==> src/rtl/hidden_weight_fetch_if.sv <==
// Weight-beat stream from the hidden-layer weight fetch sequencer to the MAC.
interface hidden_weight_fetch_if #(
  parameter int DATA_W = 8
) ();
  logic              w_valid;
  logic              w_ready;
  logic [DATA_W-1:0] w_data;
  logic [4:0]        w_neuron;
  logic [9:0]        w_in_idx;
  logic              w_last;
  logic              w_final;

  modport master (
    output w_valid, w_data, w_neuron, w_in_idx, w_last, w_final,
    input  w_ready
  );

  modport slave (
    input  w_valid, w_data, w_neuron, w_in_idx, w_last, w_final,
    output w_ready
  );
endinterface

==> src/rtl/hidden_weight_fetch.sv <==
// Neuron-major read sequencer for the hidden-layer weight ROM with a 2-entry skid FIFO.
// Optional 16-bit beat checksum output enabled by HIDDEN_WEIGHT_FETCH_CHECKSUM_EN.
module hidden_weight_fetch #(
  parameter int N_IN   = 784,
  parameter int N_HID  = 32,
  parameter int ADDR_W = 15,
  parameter int DATA_W = 8
) (
  input  logic              clk,
  input  logic              rst,
  input  logic              start,
  output logic              busy,
  output logic              done,
  output logic [ADDR_W-1:0] rom_addr,
  input  logic [DATA_W-1:0] rom_q,
  hidden_weight_fetch_if.master w
`ifdef HIDDEN_WEIGHT_FETCH_CHECKSUM_EN
  ,
  output logic [15:0]       checksum
`endif
);

  localparam logic [ADDR_W-1:0] LAST_ADDR = ADDR_W'(N_IN * N_HID - 1);
  localparam logic [9:0]        IN_LAST   = 10'(N_IN - 1);
  localparam logic [4:0]        HID_LAST  = 5'(N_HID - 1);

  typedef enum logic [1:0] {
    S_IDLE  = 2'd0,
    S_FETCH = 2'd1,
    S_DRAIN = 2'd2,
    S_DONE  = 2'd3
  } state_t;

  typedef struct packed {
    logic [DATA_W-1:0] data;
    logic [4:0]        neuron;
    logic [9:0]        in_idx;
    logic              last;
    logic              fin;
  } entry_t;

  state_t            state_q, state_d;
  logic              busy_q, busy_d;
  logic              done_q, done_d;
  logic [ADDR_W-1:0] rom_addr_q, rom_addr_d;
  logic [9:0]        in_cnt_q, in_cnt_d;
  logic [4:0]        neu_cnt_q, neu_cnt_d;
  logic              inflight_q, inflight_d;
  logic [9:0]        pend_in_q, pend_in_d;
  logic [4:0]        pend_neu_q, pend_neu_d;
  logic [1:0]        count_q, count_d;
  entry_t            head_q, head_d;
  entry_t            tail_q, tail_d;
  logic              valid_q, valid_d;

  logic              pop;
  logic              push;
  logic              issue;
  logic [2:0]        occupancy;
  entry_t            push_entry;

  // Issue decision, tag counters, skid FIFO and pass-level FSM.
  always_comb begin
    state_d    = state_q;
    busy_d     = busy_q;
    done_d     = 1'b0;
    rom_addr_d = rom_addr_q;
    in_cnt_d   = in_cnt_q;
    neu_cnt_d  = neu_cnt_q;
    inflight_d = 1'b0;
    pend_in_d  = pend_in_q;
    pend_neu_d = pend_neu_q;
    count_d    = count_q;
    head_d     = head_q;
    tail_d     = tail_q;

    pop  = valid_q && w.w_ready;
    push = inflight_q;
    push_entry.data   = rom_q;
    push_entry.neuron = pend_neu_q;
    push_entry.in_idx = pend_in_q;
    push_entry.last   = (pend_in_q == IN_LAST);
    push_entry.fin    = (pend_in_q == IN_LAST) && (pend_neu_q == HID_LAST);

    // Slots already claimed after this cycle's pop; a read may only be issued if one is free.
    occupancy = {1'b0, count_q} + {2'b00, inflight_q} - {2'b00, pop};
    issue     = (state_q == S_FETCH) && (occupancy < 3'd2);

    case ({push, pop})
      2'b10: begin
        if (count_q == 2'd0) begin
          head_d = push_entry;
        end else begin
          tail_d = push_entry;
        end
        count_d = count_q + 2'd1;
      end
      2'b01: begin
        if (count_q == 2'd2) begin
          head_d = tail_q;
        end else begin
          head_d = head_q;
        end
        count_d = count_q - 2'd1;
      end
      2'b11: begin
        if (count_q == 2'd2) begin
          head_d = tail_q;
          tail_d = push_entry;
        end else begin
          head_d = push_entry;
        end
      end
      default: count_d = count_q;
    endcase
    valid_d = (count_d != 2'd0);

    case (state_q)
      S_IDLE: begin
        if (start) begin
          state_d    = S_FETCH;
          busy_d     = 1'b1;
          rom_addr_d = '0;
          in_cnt_d   = 10'd0;
          neu_cnt_d  = 5'd0;
        end else begin
          state_d = S_IDLE;
        end
      end
      S_FETCH: begin
        if (issue && (rom_addr_q == LAST_ADDR)) begin
          state_d = S_DRAIN;
        end else begin
          state_d = S_FETCH;
        end
      end
      S_DRAIN: begin
        if ((count_d == 2'd0) && !inflight_q) begin
          state_d = S_DONE;
          busy_d  = 1'b0;
          done_d  = 1'b1;
        end else begin
          state_d = S_DRAIN;
        end
      end
      S_DONE: begin
        state_d = S_IDLE;
        busy_d  = 1'b0;
      end
      default: begin
        state_d = S_IDLE;
        busy_d  = 1'b0;
      end
    endcase

    if (issue) begin
      rom_addr_d = rom_addr_q + ADDR_W'(1);
      inflight_d = 1'b1;
      pend_in_d  = in_cnt_q;
      pend_neu_d = neu_cnt_q;
      if (in_cnt_q == IN_LAST) begin
        in_cnt_d  = 10'd0;
        neu_cnt_d = neu_cnt_q + 5'd1;
      end else begin
        in_cnt_d  = in_cnt_q + 10'd1;
      end
    end else begin
      inflight_d = 1'b0;
    end
  end

  // State and datapath registers with synchronous reset.
  always_ff @(posedge clk) begin
    if (rst) begin
      state_q    <= S_IDLE;
      busy_q     <= 1'b0;
      done_q     <= 1'b0;
      rom_addr_q <= '0;
      in_cnt_q   <= 10'd0;
      neu_cnt_q  <= 5'd0;
      inflight_q <= 1'b0;
      pend_in_q  <= 10'd0;
      pend_neu_q <= 5'd0;
      count_q    <= 2'd0;
      head_q     <= '0;
      tail_q     <= '0;
      valid_q    <= 1'b0;
    end else begin
      state_q    <= state_d;
      busy_q     <= busy_d;
      done_q     <= done_d;
      rom_addr_q <= rom_addr_d;
      in_cnt_q   <= in_cnt_d;
      neu_cnt_q  <= neu_cnt_d;
      inflight_q <= inflight_d;
      pend_in_q  <= pend_in_d;
      pend_neu_q <= pend_neu_d;
      count_q    <= count_d;
      head_q     <= head_d;
      tail_q     <= tail_d;
      valid_q    <= valid_d;
    end
  end

  assign busy       = busy_q;
  assign done       = done_q;
  assign rom_addr   = rom_addr_q;
  assign w.w_valid  = valid_q;
  assign w.w_data   = head_q.data;
  assign w.w_neuron = head_q.neuron;
  assign w.w_in_idx = head_q.in_idx;
  assign w.w_last   = head_q.last;
  assign w.w_final  = head_q.fin;

`ifdef HIDDEN_WEIGHT_FETCH_CHECKSUM_EN
  logic [15:0] checksum_q, checksum_d;

  // Running sum of handshaked beats, restarted when a pass is accepted.
  always_comb begin
    checksum_d = checksum_q;
    if ((state_q == S_IDLE) && start) begin
      checksum_d = 16'd0;
    end else if (pop) begin
      checksum_d = checksum_q + 16'(head_q.data);
    end else begin
      checksum_d = checksum_q;
    end
  end

  // Checksum register.
  always_ff @(posedge clk) begin
    if (rst) begin
      checksum_q <= 16'd0;
    end else begin
      checksum_q <= checksum_d;
    end
  end

  assign checksum = checksum_q;
`endif

endmodule
==> src/flat_wrapper.sv <==
// flat-port wrapper written by rule: the top's interface ports become plain ports
module hidden_weight_fetch_flat 
#(
  parameter int N_IN   = 784,
  parameter int N_HID  = 32,
  parameter int ADDR_W = 15,
  parameter int DATA_W = 8
)
  (clk, rst, start, busy, done, rom_addr, rom_q, w_w_valid, w_w_data, w_w_neuron, w_w_in_idx, w_w_last, w_w_final, w_w_ready);
  hidden_weight_fetch_if #(.DATA_W(DATA_W)) w_i ();
  input  logic clk;
  input  logic rst;
  input  logic start;
  output logic busy;
  output logic done;
  output logic [ADDR_W-1:0] rom_addr;
  input  logic [DATA_W-1:0] rom_q;
  output wire logic [$bits(w_i.w_valid)-1:0] w_w_valid;
  output wire logic [$bits(w_i.w_data)-1:0] w_w_data;
  output wire logic [$bits(w_i.w_neuron)-1:0] w_w_neuron;
  output wire logic [$bits(w_i.w_in_idx)-1:0] w_w_in_idx;
  output wire logic [$bits(w_i.w_last)-1:0] w_w_last;
  output wire logic [$bits(w_i.w_final)-1:0] w_w_final;
  input wire logic [$bits(w_i.w_ready)-1:0] w_w_ready;
  assign w_w_valid = w_i.w_valid;
  assign w_w_data = w_i.w_data;
  assign w_w_neuron = w_i.w_neuron;
  assign w_w_in_idx = w_i.w_in_idx;
  assign w_w_last = w_i.w_last;
  assign w_w_final = w_i.w_final;
  assign w_i.w_ready = w_w_ready;
  hidden_weight_fetch #(.N_IN(N_IN), .N_HID(N_HID), .ADDR_W(ADDR_W), .DATA_W(DATA_W)) u_core (.clk(clk), .rst(rst), .start(start), .busy(busy), .done(done), .rom_addr(rom_addr), .rom_q(rom_q), .w(w_i));
endmodule
==> config.mk <==
export PLATFORM = ihp-sg13g2
export DESIGN_NAME = hidden_weight_fetch_flat
export DESIGN_NICKNAME = d
export VERILOG_FILES = /design/src/rtl/hidden_weight_fetch_if.sv /design/src/rtl/hidden_weight_fetch.sv /design/src/flat_wrapper.sv
export SDC_FILE = /design/constraint.sdc
export NUM_CORES = 1
export LEC_CHECK = 0
export BUFFER_PORTS_ARGS = -buffer_cell sg13g2_buf_4
export CAP_MARGIN = 40
export CORE_MARGIN = 20
export CORE_UTILIZATION = 63
export DETAILED_ROUTE_END_ITERATION = 10
export PLACE_DENSITY_LB_ADDON = 0.05
export REMOVE_ABC_BUFFERS = 1
export SYNTH_ARGS = -nofsm -noshare
export SYNTH_HDL_FRONTEND = slang
export SYNTH_SLANG_ARGS = --single-unit
==> constraint.sdc <==
create_clock -name clk -period 3.7 [get_ports clk]
set_input_delay 0.555 -clock clk [delete_from_list [all_inputs] [get_ports clk]]
set_output_delay 0.555 -clock clk [all_outputs]
set_load 0.02 [all_outputs]
==> impl_results.md, run 1 <==
* Outcome: finished, violations left
* Failing checks: fanout limit
* CP Class: reg2reg
* RSZ-0062 raised after global routing: no
* RR Startpoint: u_core.count_q[1]
* #FFs+latches synth at between 100 and 150
* Pre-CTS setup slack at 1670 ps
* Largest net degree at the start of global routing at 17
* Area contributors post-synth: dfrbpq_1, nand2_1, mux2_1
* Cell Pwr Density at 241 nW/um^2
* Part of the cycle the worst path needs at 0.462
* Worst vdd ir at 4150 uV
* Cell Rows at 31
* I/O Pins at 55
* Setup bufs post-CTS at 0
* Die height at 163 um
* CTS tree: done
* Max-fanout violation count at 1
* Syn Std Cell Area at 9520 sq um
* GR Util All Layers at 0.0814
* Vias at 4234
* Max Cap Violations at 0
* Reg2reg path depth at 8
* Global route overflow at 0
* Initial antenna violation count at 0
* Critical Path RT at 3910 ps
* Hold EP: u_core.tail_q[14]
* Synth area leader: dfrbpq_1
* Largest family of logic cells by synthesized area: simple AND/OR/NAND/NOR gates
* Die width at 163 um
* Num Clock Sinks at 103
* Hold WC Path Type: reg2reg
* Layout cell share with drive strength beyond 1 at 0.102
* Fin. Hold Viols at 0
* Sequential share of the synthesized area at 0.530
* Via count of the first global-routing pass at around 4200
* Clk_skew at 4.07 ps
* GPL Wtd Cong at 0.493
* Final hold slack at 298 ps
* Drt first pass iters at 4
* Clk root buf: buf_4
* Yosys warning total at 1
* Worst slew pin tran at 498 ps
* Hold Path Depth at 2
* Multiplexer share of the synthesized area at 0.0610
* Hold_sp: u_core.tail_q[14]
* N_diodes at 0
* Flop-to-flop setup slack at 1990 ps
* Nets@finish at around 760
* Min cycle time layout at 1710 ps
* Yosys top cell area share at 0.530
* CTS Buf Count at 17
* Crit start category: flip-flop
* Drt total wl at 15400 um
* Starting Density at 0.664
* Final Max Tran Viols at 0
* Area Overhead vs Synth at 19.3%
* XOR/XNOR Fraction of Synth Area at 0.0152
* First-pass GRT wire length at 25600 um
* Synth cell count leaders: nand2_1, dfrbpq_1, nor2_1
* Crit path max fanout at 8
* Clk slew on worst S/H paths at 40 ps
* Prevailing post-synth register cell: dfrbpq_1
* Yosys cell types at 31
* Crit path DAT at 1920 ps
* Die area at 26500 sq um
* Hold-fix buffers, CTS at 0
* H-tree depth at 4
* Worst reg2reg endpoint: u_core.w.w_in_idx[1]
* Slew HR at 0.801
* Count leader, synth: nand2_1
* Filler cells at just under 600
* Post-synthesis compound-gate area fraction at 0.108
* Simple-Gate Fraction of Synth Area at 0.231
* Post-CTS sizing at 0
* Core Area at 14300 sq um
* Final setup margin at 1990 ps
* Synth Instances at 574
* Clk buf depth at 2
* Design Power at 0.00274 W
* F_max at ~580 MHz
* # Taps at 0
* Final setup viols at 0
* ANT nets after route at 0
* Detailed Place HPWL at 12300 um
* Mean Syn Cell Area at 16.6 sq um
* PortBufs at 54
* Iter 0 DRT Violations at 192
* Clock latency on the worst-skew pair at 330 ps
* DR WL/cell at 20.4 um
* Via density at 5.60
* # DRC at 0
* Setup TNS at 0 ps
* CP Capture Type: flip-flop
* LEAKAGE at approximately 250 nW
-- flip-flops by register name (all words and copies together) (netlist names) --
signal             cells
u_core.w.w_valid       1
u_core.w.w_in_idx     10
u_core.tail_q         25
u_core.w.w_last        1
u_core.done            1
u_core.pend_in_q      10
u_core.w.w_data        8
u_core.w.w_final       1
u_core.busy            1
u_core.in_cnt_q       10
u_core.w.w_neuron      5
u_core.pend_neu_q      5
u_core.state_q         2
u_core.neu_cnt_q       5
u_core.rom_addr       15
u_core.inflight_q      1
u_core.count_q         2
-- area by class of cell --
class                      count  area [sq um]  share of cell area
timing repair buffer          95          1080              0.0952
multi-input combinational    414          3960               0.348
sequential                   103          5050               0.444
inverter                      15          87.1             0.00767
clock inverter                 9          49.0             0.00431
clock buffer                  17           392              0.0345
tie                          103           748              0.0658
-- through the flow --
step,area [sq um],util,cells
final,11400,0.792,756
after floorplan,9840,-,635
after detailed placement,10900,0.761,730
after global routing,11400,0.792,756
after CTS,11400,0.792,756
after global placement,10900,0.761,730
-- power by group --
| part | switching [W] | internal, W | total, W |
|---|---|---|---|
| registers | 0.0000379 | 0.00163 | 0.00167 |
| clock network | 0.000261 | 0.000333 | 0.000595 |
| logic | 0.000272 | 0.000205 | 0.000476 |
-- cells in the final DEF, fill, tap and decap left out --
| cell | n |
|---|---|
| nor4_2 | 3 |
| inv_4 | 1 |
| nand2_1 | 110 |
| buf_8 | 16 |
| mux2_1 | 32 |
| nor2_2 | 1 |
| nor3_1 | 37 |
| and4_1 | 2 |
| or3_1 | 2 |
| or2_1 | 3 |
| nand2b_1 | 2 |
| buf_1 | 41 |
| xor2_1 | 3 |
| a21o_1 | 17 |
| buf_4 | 55 |
| tiehi | 103 |
| nand3b_1 | 1 |
| o21ai_1 | 31 |
| dfrbpq_1 | 103 |
| nand3_1 | 8 |
| a21oi_2 | 1 |
| a21oi_1 | 57 |
| nor4_1 | 6 |
| nand4_1 | 12 |
| xnor2_1 | 7 |
| nor2_1 | 62 |
| nor2b_1 | 1 |
| inv_1 | 23 |
| and2_1 | 14 |
| and3_1 | 2 |
-- how the worst max path moves through the flow --
stage / start / endpoint / depth (start not counted) / slack (ps)
after floorplan: w_w_ready / u_core.w.w_data[0] / 5 / 1690
after global placement: w_w_ready / u_core.w.w_in_idx[4] / 8 / 1730
after detailed placement: w_w_ready / u_core.w.w_in_idx[1] / 8 / 1670
after CTS: u_core.count_q[1] / u_core.w.w_in_idx[1] / 8 / 1980
after global routing: u_core.count_q[1] / u_core.w.w_in_idx[9] / 8 / 1850
final: u_core.count_q[1] / u_core.w.w_in_idx[1] / 8 / 1990
-- worst max-delay path, stage by stage, from the launching register on --
cell,delay (ps)
dfrbpq_1,220
buf_1,140
nand2b_1,100
a21oi_1,280
buf_1,260
buf_1,250
mux2_1,210
nor2_1,80
nor3_1,50
-- logic make-up (layout without fill, tap and decap cells) --
kind of cell              after synthesis  in the layout
DFF                                   103            103
buffers and inverters                  56            136
other                                   1            103
AOI/OAI and AO/OA                     106            106
and+or+nand+nor                       266            266
xor gates and xnor gates               10             10
muxes                                  32             32
-- routing by layer --
metal,track usage,routed length [um],vias to the layer above
Metal3,0.118,6380,105
Metal1,-,-,2271
Metal2,0.220,8440,1858
Metal5,0,0,-
Metal4,0.000864,595,0
Power figures use the tool's default switching activity.
==> run 2, diff against run 1 <==
CORE_UTILIZATION = 53   (was 63)
clock period = 1.55 ns   (was 3.7 ns; I/O delays follow)
==> impl_results.md, run 2 (synthesis gave the netlist of run 1 again) <==
* Outcome: finished, violations left
* Failing checks: fanout limit
* Clock latency on the worst-skew pair at 340 ps
* Setup bufs post-CTS at 0
* Hold WC Path Type: in2reg
* Area Overhead vs Synth at 21.7%
* I/O Pins at 55
* DR WL/cell at 20.8 um
* Final setup viols at 0
* Clk buf depth at 2
* Post-route cell area at 11600 sq um
* CP Capture Type: flip-flop
* Largest register FFs at 25
* Metal4 WL post-DR at 328 um
* Max Cap Violations at 0
* Core Area at 17100 sq um
* Via density at 5.48
* Starting Density at 0.555
* Crit-path most repeated cell: a21o_1
* Crit path DAT at 1570 ps
* Hold-fix buffers, CTS at 0
* Worst vdd ir at 6770 uV
* Clk slew on worst S/H paths at around 40 ps
* Num Clock Sinks at ~100
* LEAKAGE at between 400 and 500 nW
* Initial antenna violation count at 0
* Die width at 174 um
* GR Util All Layers at 0.0735
* Final Max Tran Viols at 0
* Iter 0 DRT Violations at between 150 and 200
* Cell Rows at 34
* Fin. Hold Viols at 0
* Crit path max fanout at 8
* CP max stage cell: a21oi_1
* RSZ-0062 raised after global routing: no
* Max-fanout violation count at 1
* Min cycle time layout at 1350 ps
* Max stage delay on crit path at roughly 250 ps
* Metal2 wire length at 9270 um
* Cell Pwr Density at 576 nW/um^2
* Largest net degree at the start of global routing at 17
* Clk root buf: buf_4
* CTS tree: done
* Buf/Inv on CP at 2
* Commonest non-fill, non-tap cell in the layout: nand2_1
* # Taps at 0
* First-pass GRT wire length at 26400 um
* PortBufs at 54
* Dpl cell area at about 11000 sq um
* ANT nets after route at 0
* Largest delay share family, worst path: compound AO/OA/AOI/OAI gates
* Global route overflow at 0
* Critical Path RT at between 1500 and 2000 ps
* Nets@finish at 780
* Largest Register: u_core.tail_q
* Detailed Place HPWL at 12600 um
* H-tree depth at 4
* Layout cell share with drive strength beyond 1 at 0.114
* Fin util at 0.676
* Die height at 174 um
* Commonest cells after routing, fill and taps aside: nand2_1, dfrbpq_1, tiehi, nor2_1
* CTS Buf Count at 17
* Metal3 WL at between 6000 and 7000 um
* Slew HR at 0.871
* Vias at 4250
* Drt total wl at around 16000 um
* Crit start category: flip-flop
* Crit path cell chain: buf_1 -> or3_1 -> mux2_1 -> a21oi_1 -> buf_8 -> a21o_1 -> a21o_1
* Die area at 30300 sq um
* GPL Wtd Cong at between 0.5 and 0.6
* Part of the cycle the worst path needs at 0.868
* Post-CTS sizing at 0
* Worst slew pin tran at 324 ps
* Via count of the first global-routing pass at between 4000 and 5000
* CP Class: reg2reg
* Drt first pass iters at 4
* Clk_skew at between 5 and 6 ps
* N_diodes at 0
* F_max at between 700 and 800 MHz
* # DRC at 0
[run 2: per-stage QoR]
step                      hold slack (ps)  std cells  setup TNS [ps]  setup WS, ps  total power, W
after floorplan                       269        635           -3930          -165         0.00471
after global placement                285        748               0           204         0.00523
after detailed placement              291        749               0           189         0.00526
after CTS                            51.2        775               0           209         0.00672
after global routing                 38.6        775               0          98.1         0.00693
final                                60.8        775               0           204         0.00667
[run 2: cell type report]
type                            count  area [sq um]
Timing Repair Buffer              114          1310
Multi-Input combinational cell    414          3960
Tie cell                          103           748
Clock inverter                      9          49.0
Inverter                           15          87.1
Sequential cell                   103          5050
Clock buffer                       17           392
Fill cell                         853          5560
[run 2: report_power, final]
part / switching [W] / internal [W]
clock network: 0.000661 / 0.000796
logic: 0.000678 / 0.000558
registers: 0.0000964 / 0.00388
[run 2: metal layers]
layer | GRT usage | share of wire | vias to the layer above
Metal2 | 0.196 | 0.57 | 1870
Metal5 | 0 | 0 | -
Metal4 | 0.000595 | 0.020 | 0
Metal3 | 0.108 | 0.41 | 67
Metal1 | - | - | 2313
[run 2: worst paths after layout]
path                          start                 end  slack (ps)  cells past startpoint
setup / recovery  u_core.inflight_q  u_core.in_cnt_q[9]         200                      7
hold / removal                  rst         u_core.busy          60                      2
setup reg to reg  u_core.inflight_q  u_core.in_cnt_q[9]         200                      7
hold reg to reg   u_core.tail_q[24]   u_core.tail_q[24]         300                      2
==> run 3, diff against run 2 <==
RECOVER_POWER = 25   (was default)
==> impl_results.md, run 3 (synthesis gave the netlist of run 1 again) <==
* Post-CTS sizing at 0
* Drt total wl at 16200 um
* I/O Pins at 55
* Dpl cell area at about 11000 sq um
* Pre-CTS setup slack at 189 ps
* Final setup viols at 0
* Global route overflow at 0
* RSZ-0062 raised after global routing: no
* Metal3 WL at 6570 um
* Design Power at 0.00657 W
* Hold EP: u_core.busy
* Via density at 5.51
* Hold WC Path Type: in2reg
* Hold Path Depth at 2
* GR Util All Layers at 0.0735
* Core Area at 17100 sq um
* CTS tree: done
* Area Overhead vs Synth at 19.0%
* # Taps at 0
* Clk_skew at about 5.7 ps
* Crit start category: flip-flop
* Via count of the first global-routing pass at 4423
* Vias at 4268
* Max-fanout violation count at 1
* Clk slew on worst S/H paths at roughly 40 ps
* First-pass GRT wire length at between 20000 and 30000 um
* Failing checks: fanout limit
* Part of the cycle the worst path needs at 0.872
* Min cycle time layout at 1350 ps
* Largest register FFs at 25
* Final Max Tran Viols at 0
* Outcome: finished, violations left
* Crit path DAT at 1570 ps
* Commonest non-fill, non-tap cell in the layout: nand2_1
* Num Clock Sinks at 103
* CP Capture Type: flip-flop
* Layout cell share with drive strength beyond 1 at 0.0671
* Largest Register: u_core.tail_q
* Final setup margin at 199 ps
* Post-route cell area at 11300 sq um
* Die height at 174 um
* Initial antenna violation count at 0
* Metal4 WL post-DR at around 300 um
* Reg2reg path depth at 7
* LEAKAGE at 414 nW
* Drt first pass iters at 5
* Cell Rows at 34
* Max Cap Violations at 0
* # DRC at 0
* Commonest cells after routing, fill and taps aside: nand2_1, dfrbpq_1, tiehi, buf_1, nor2_1
* N_diodes at 0
* DR WL/cell at 20.9 um
* Hold_sp: rst
* F_max at 740 MHz
* Hold-fix buffers, CTS at 0
* Fin. Hold Viols at 0
* RR Startpoint: u_core.inflight_q
* Setup bufs post-CTS at 0
* Die area at 30300 sq um
* Worst reg2reg endpoint: u_core.in_cnt_q[9]
* Cell Pwr Density at 580 nW/um^2
* Iter 0 DRT Violations at 168
* Fin util at 0.660
* CTS Buf Count at 17
* Detailed Place HPWL at 12600 um
* H-tree depth at 4
* Critical Path RT at 1770 ps
* Die width at 174 um
* Slew HR at 0.871
* ANT nets after route at 0
* Worst vdd ir at around 6800 uV
* Flop-to-flop setup slack at 200 ps
* Starting Density at 0.555
* Crit path max fanout at 8
* GPL Wtd Cong at 0.526
* Clk root buf: buf_4
* Clock latency on the worst-skew pair at 330 ps
* Clk buf depth at 2
* Worst slew pin tran at 323 ps
* Nets@finish at between 700 and 800
* Setup TNS at 0 ps
* Metal2 wire length at 9300 um
* PortBufs at 54
* Filler cells at 870
* Largest net degree at the start of global routing at 17
* CP Class: reg2reg
-- run 3: cell count changes in the layout (fill, tap and decap cells not counted) --
cell and delta:
buf_4 -36, buf_1 +36
-- run 3: worst max-delay path by stage --
stage / start / endpoint / slack, ps / cells after the start
finish: u_core.inflight_q / u_core.in_cnt_q[9] / 200 / 7
global route: u_core.rom_addr[4] / u_core.state_q[1] / 100 / 5
CTS: u_core.inflight_q / u_core.in_cnt_q[9] / 210 / 7
detailed placement: w_w_ready / u_core.w.w_data[3] / 190 / 8
global placement: w_w_ready / u_core.in_cnt_q[4] / 200 / 7
floorplan: u_core.w.w_valid / u_core.w.w_data[0] / -160 / 5
-- run 3: power by group --
group / internal, W / switching [W] / total, W
clock network: 0.000796 / 0.000660 / 0.00146
logic: 0.000462 / 0.000680 / 0.00114
registers: 0.00388 / 0.0000870 / 0.00397
total: 0.00514 / 0.00143 / 0.00657
-- run 3: through the flow --
stage	instances	hold WS [ps]
after floorplan	635	269
after global routing	775	38.6
after detailed placement	749	291
after global placement	748	285
final	775	63.5
after CTS	775	51.2
-- run 3: metal layers --
layer / part of all wire / global-route usage / vias to the layer above
Metal5: 0 / 0 / -
Metal2: 0.58 / 0.196 / 1894
Metal4: 0.018 / 0.000595 / 0
Metal1: - / - / 2310
Metal3: 0.41 / 0.108 / 64
-- run 3: layout make-up --
type                            instances  area (sq um)  area share
Clock inverter                          9          49.0     0.00433
Clock buffer                           17           392      0.0346
Inverter                               15          87.1     0.00769
Tie cell                              103           748      0.0660
Multi-Input combinational cell        414          3960       0.349
Timing Repair Buffer                  114          1050      0.0924
Sequential cell                       103          5050       0.446
-- run 3: worst max-delay path, stage by stage (launching register included) --
cell	delay, ps
dfrbpq_1	220
buf_1	110
or3_1	160
mux2_1	170
a21oi_1	260
buf_8	160
a21o_1	70
a21o_1	100
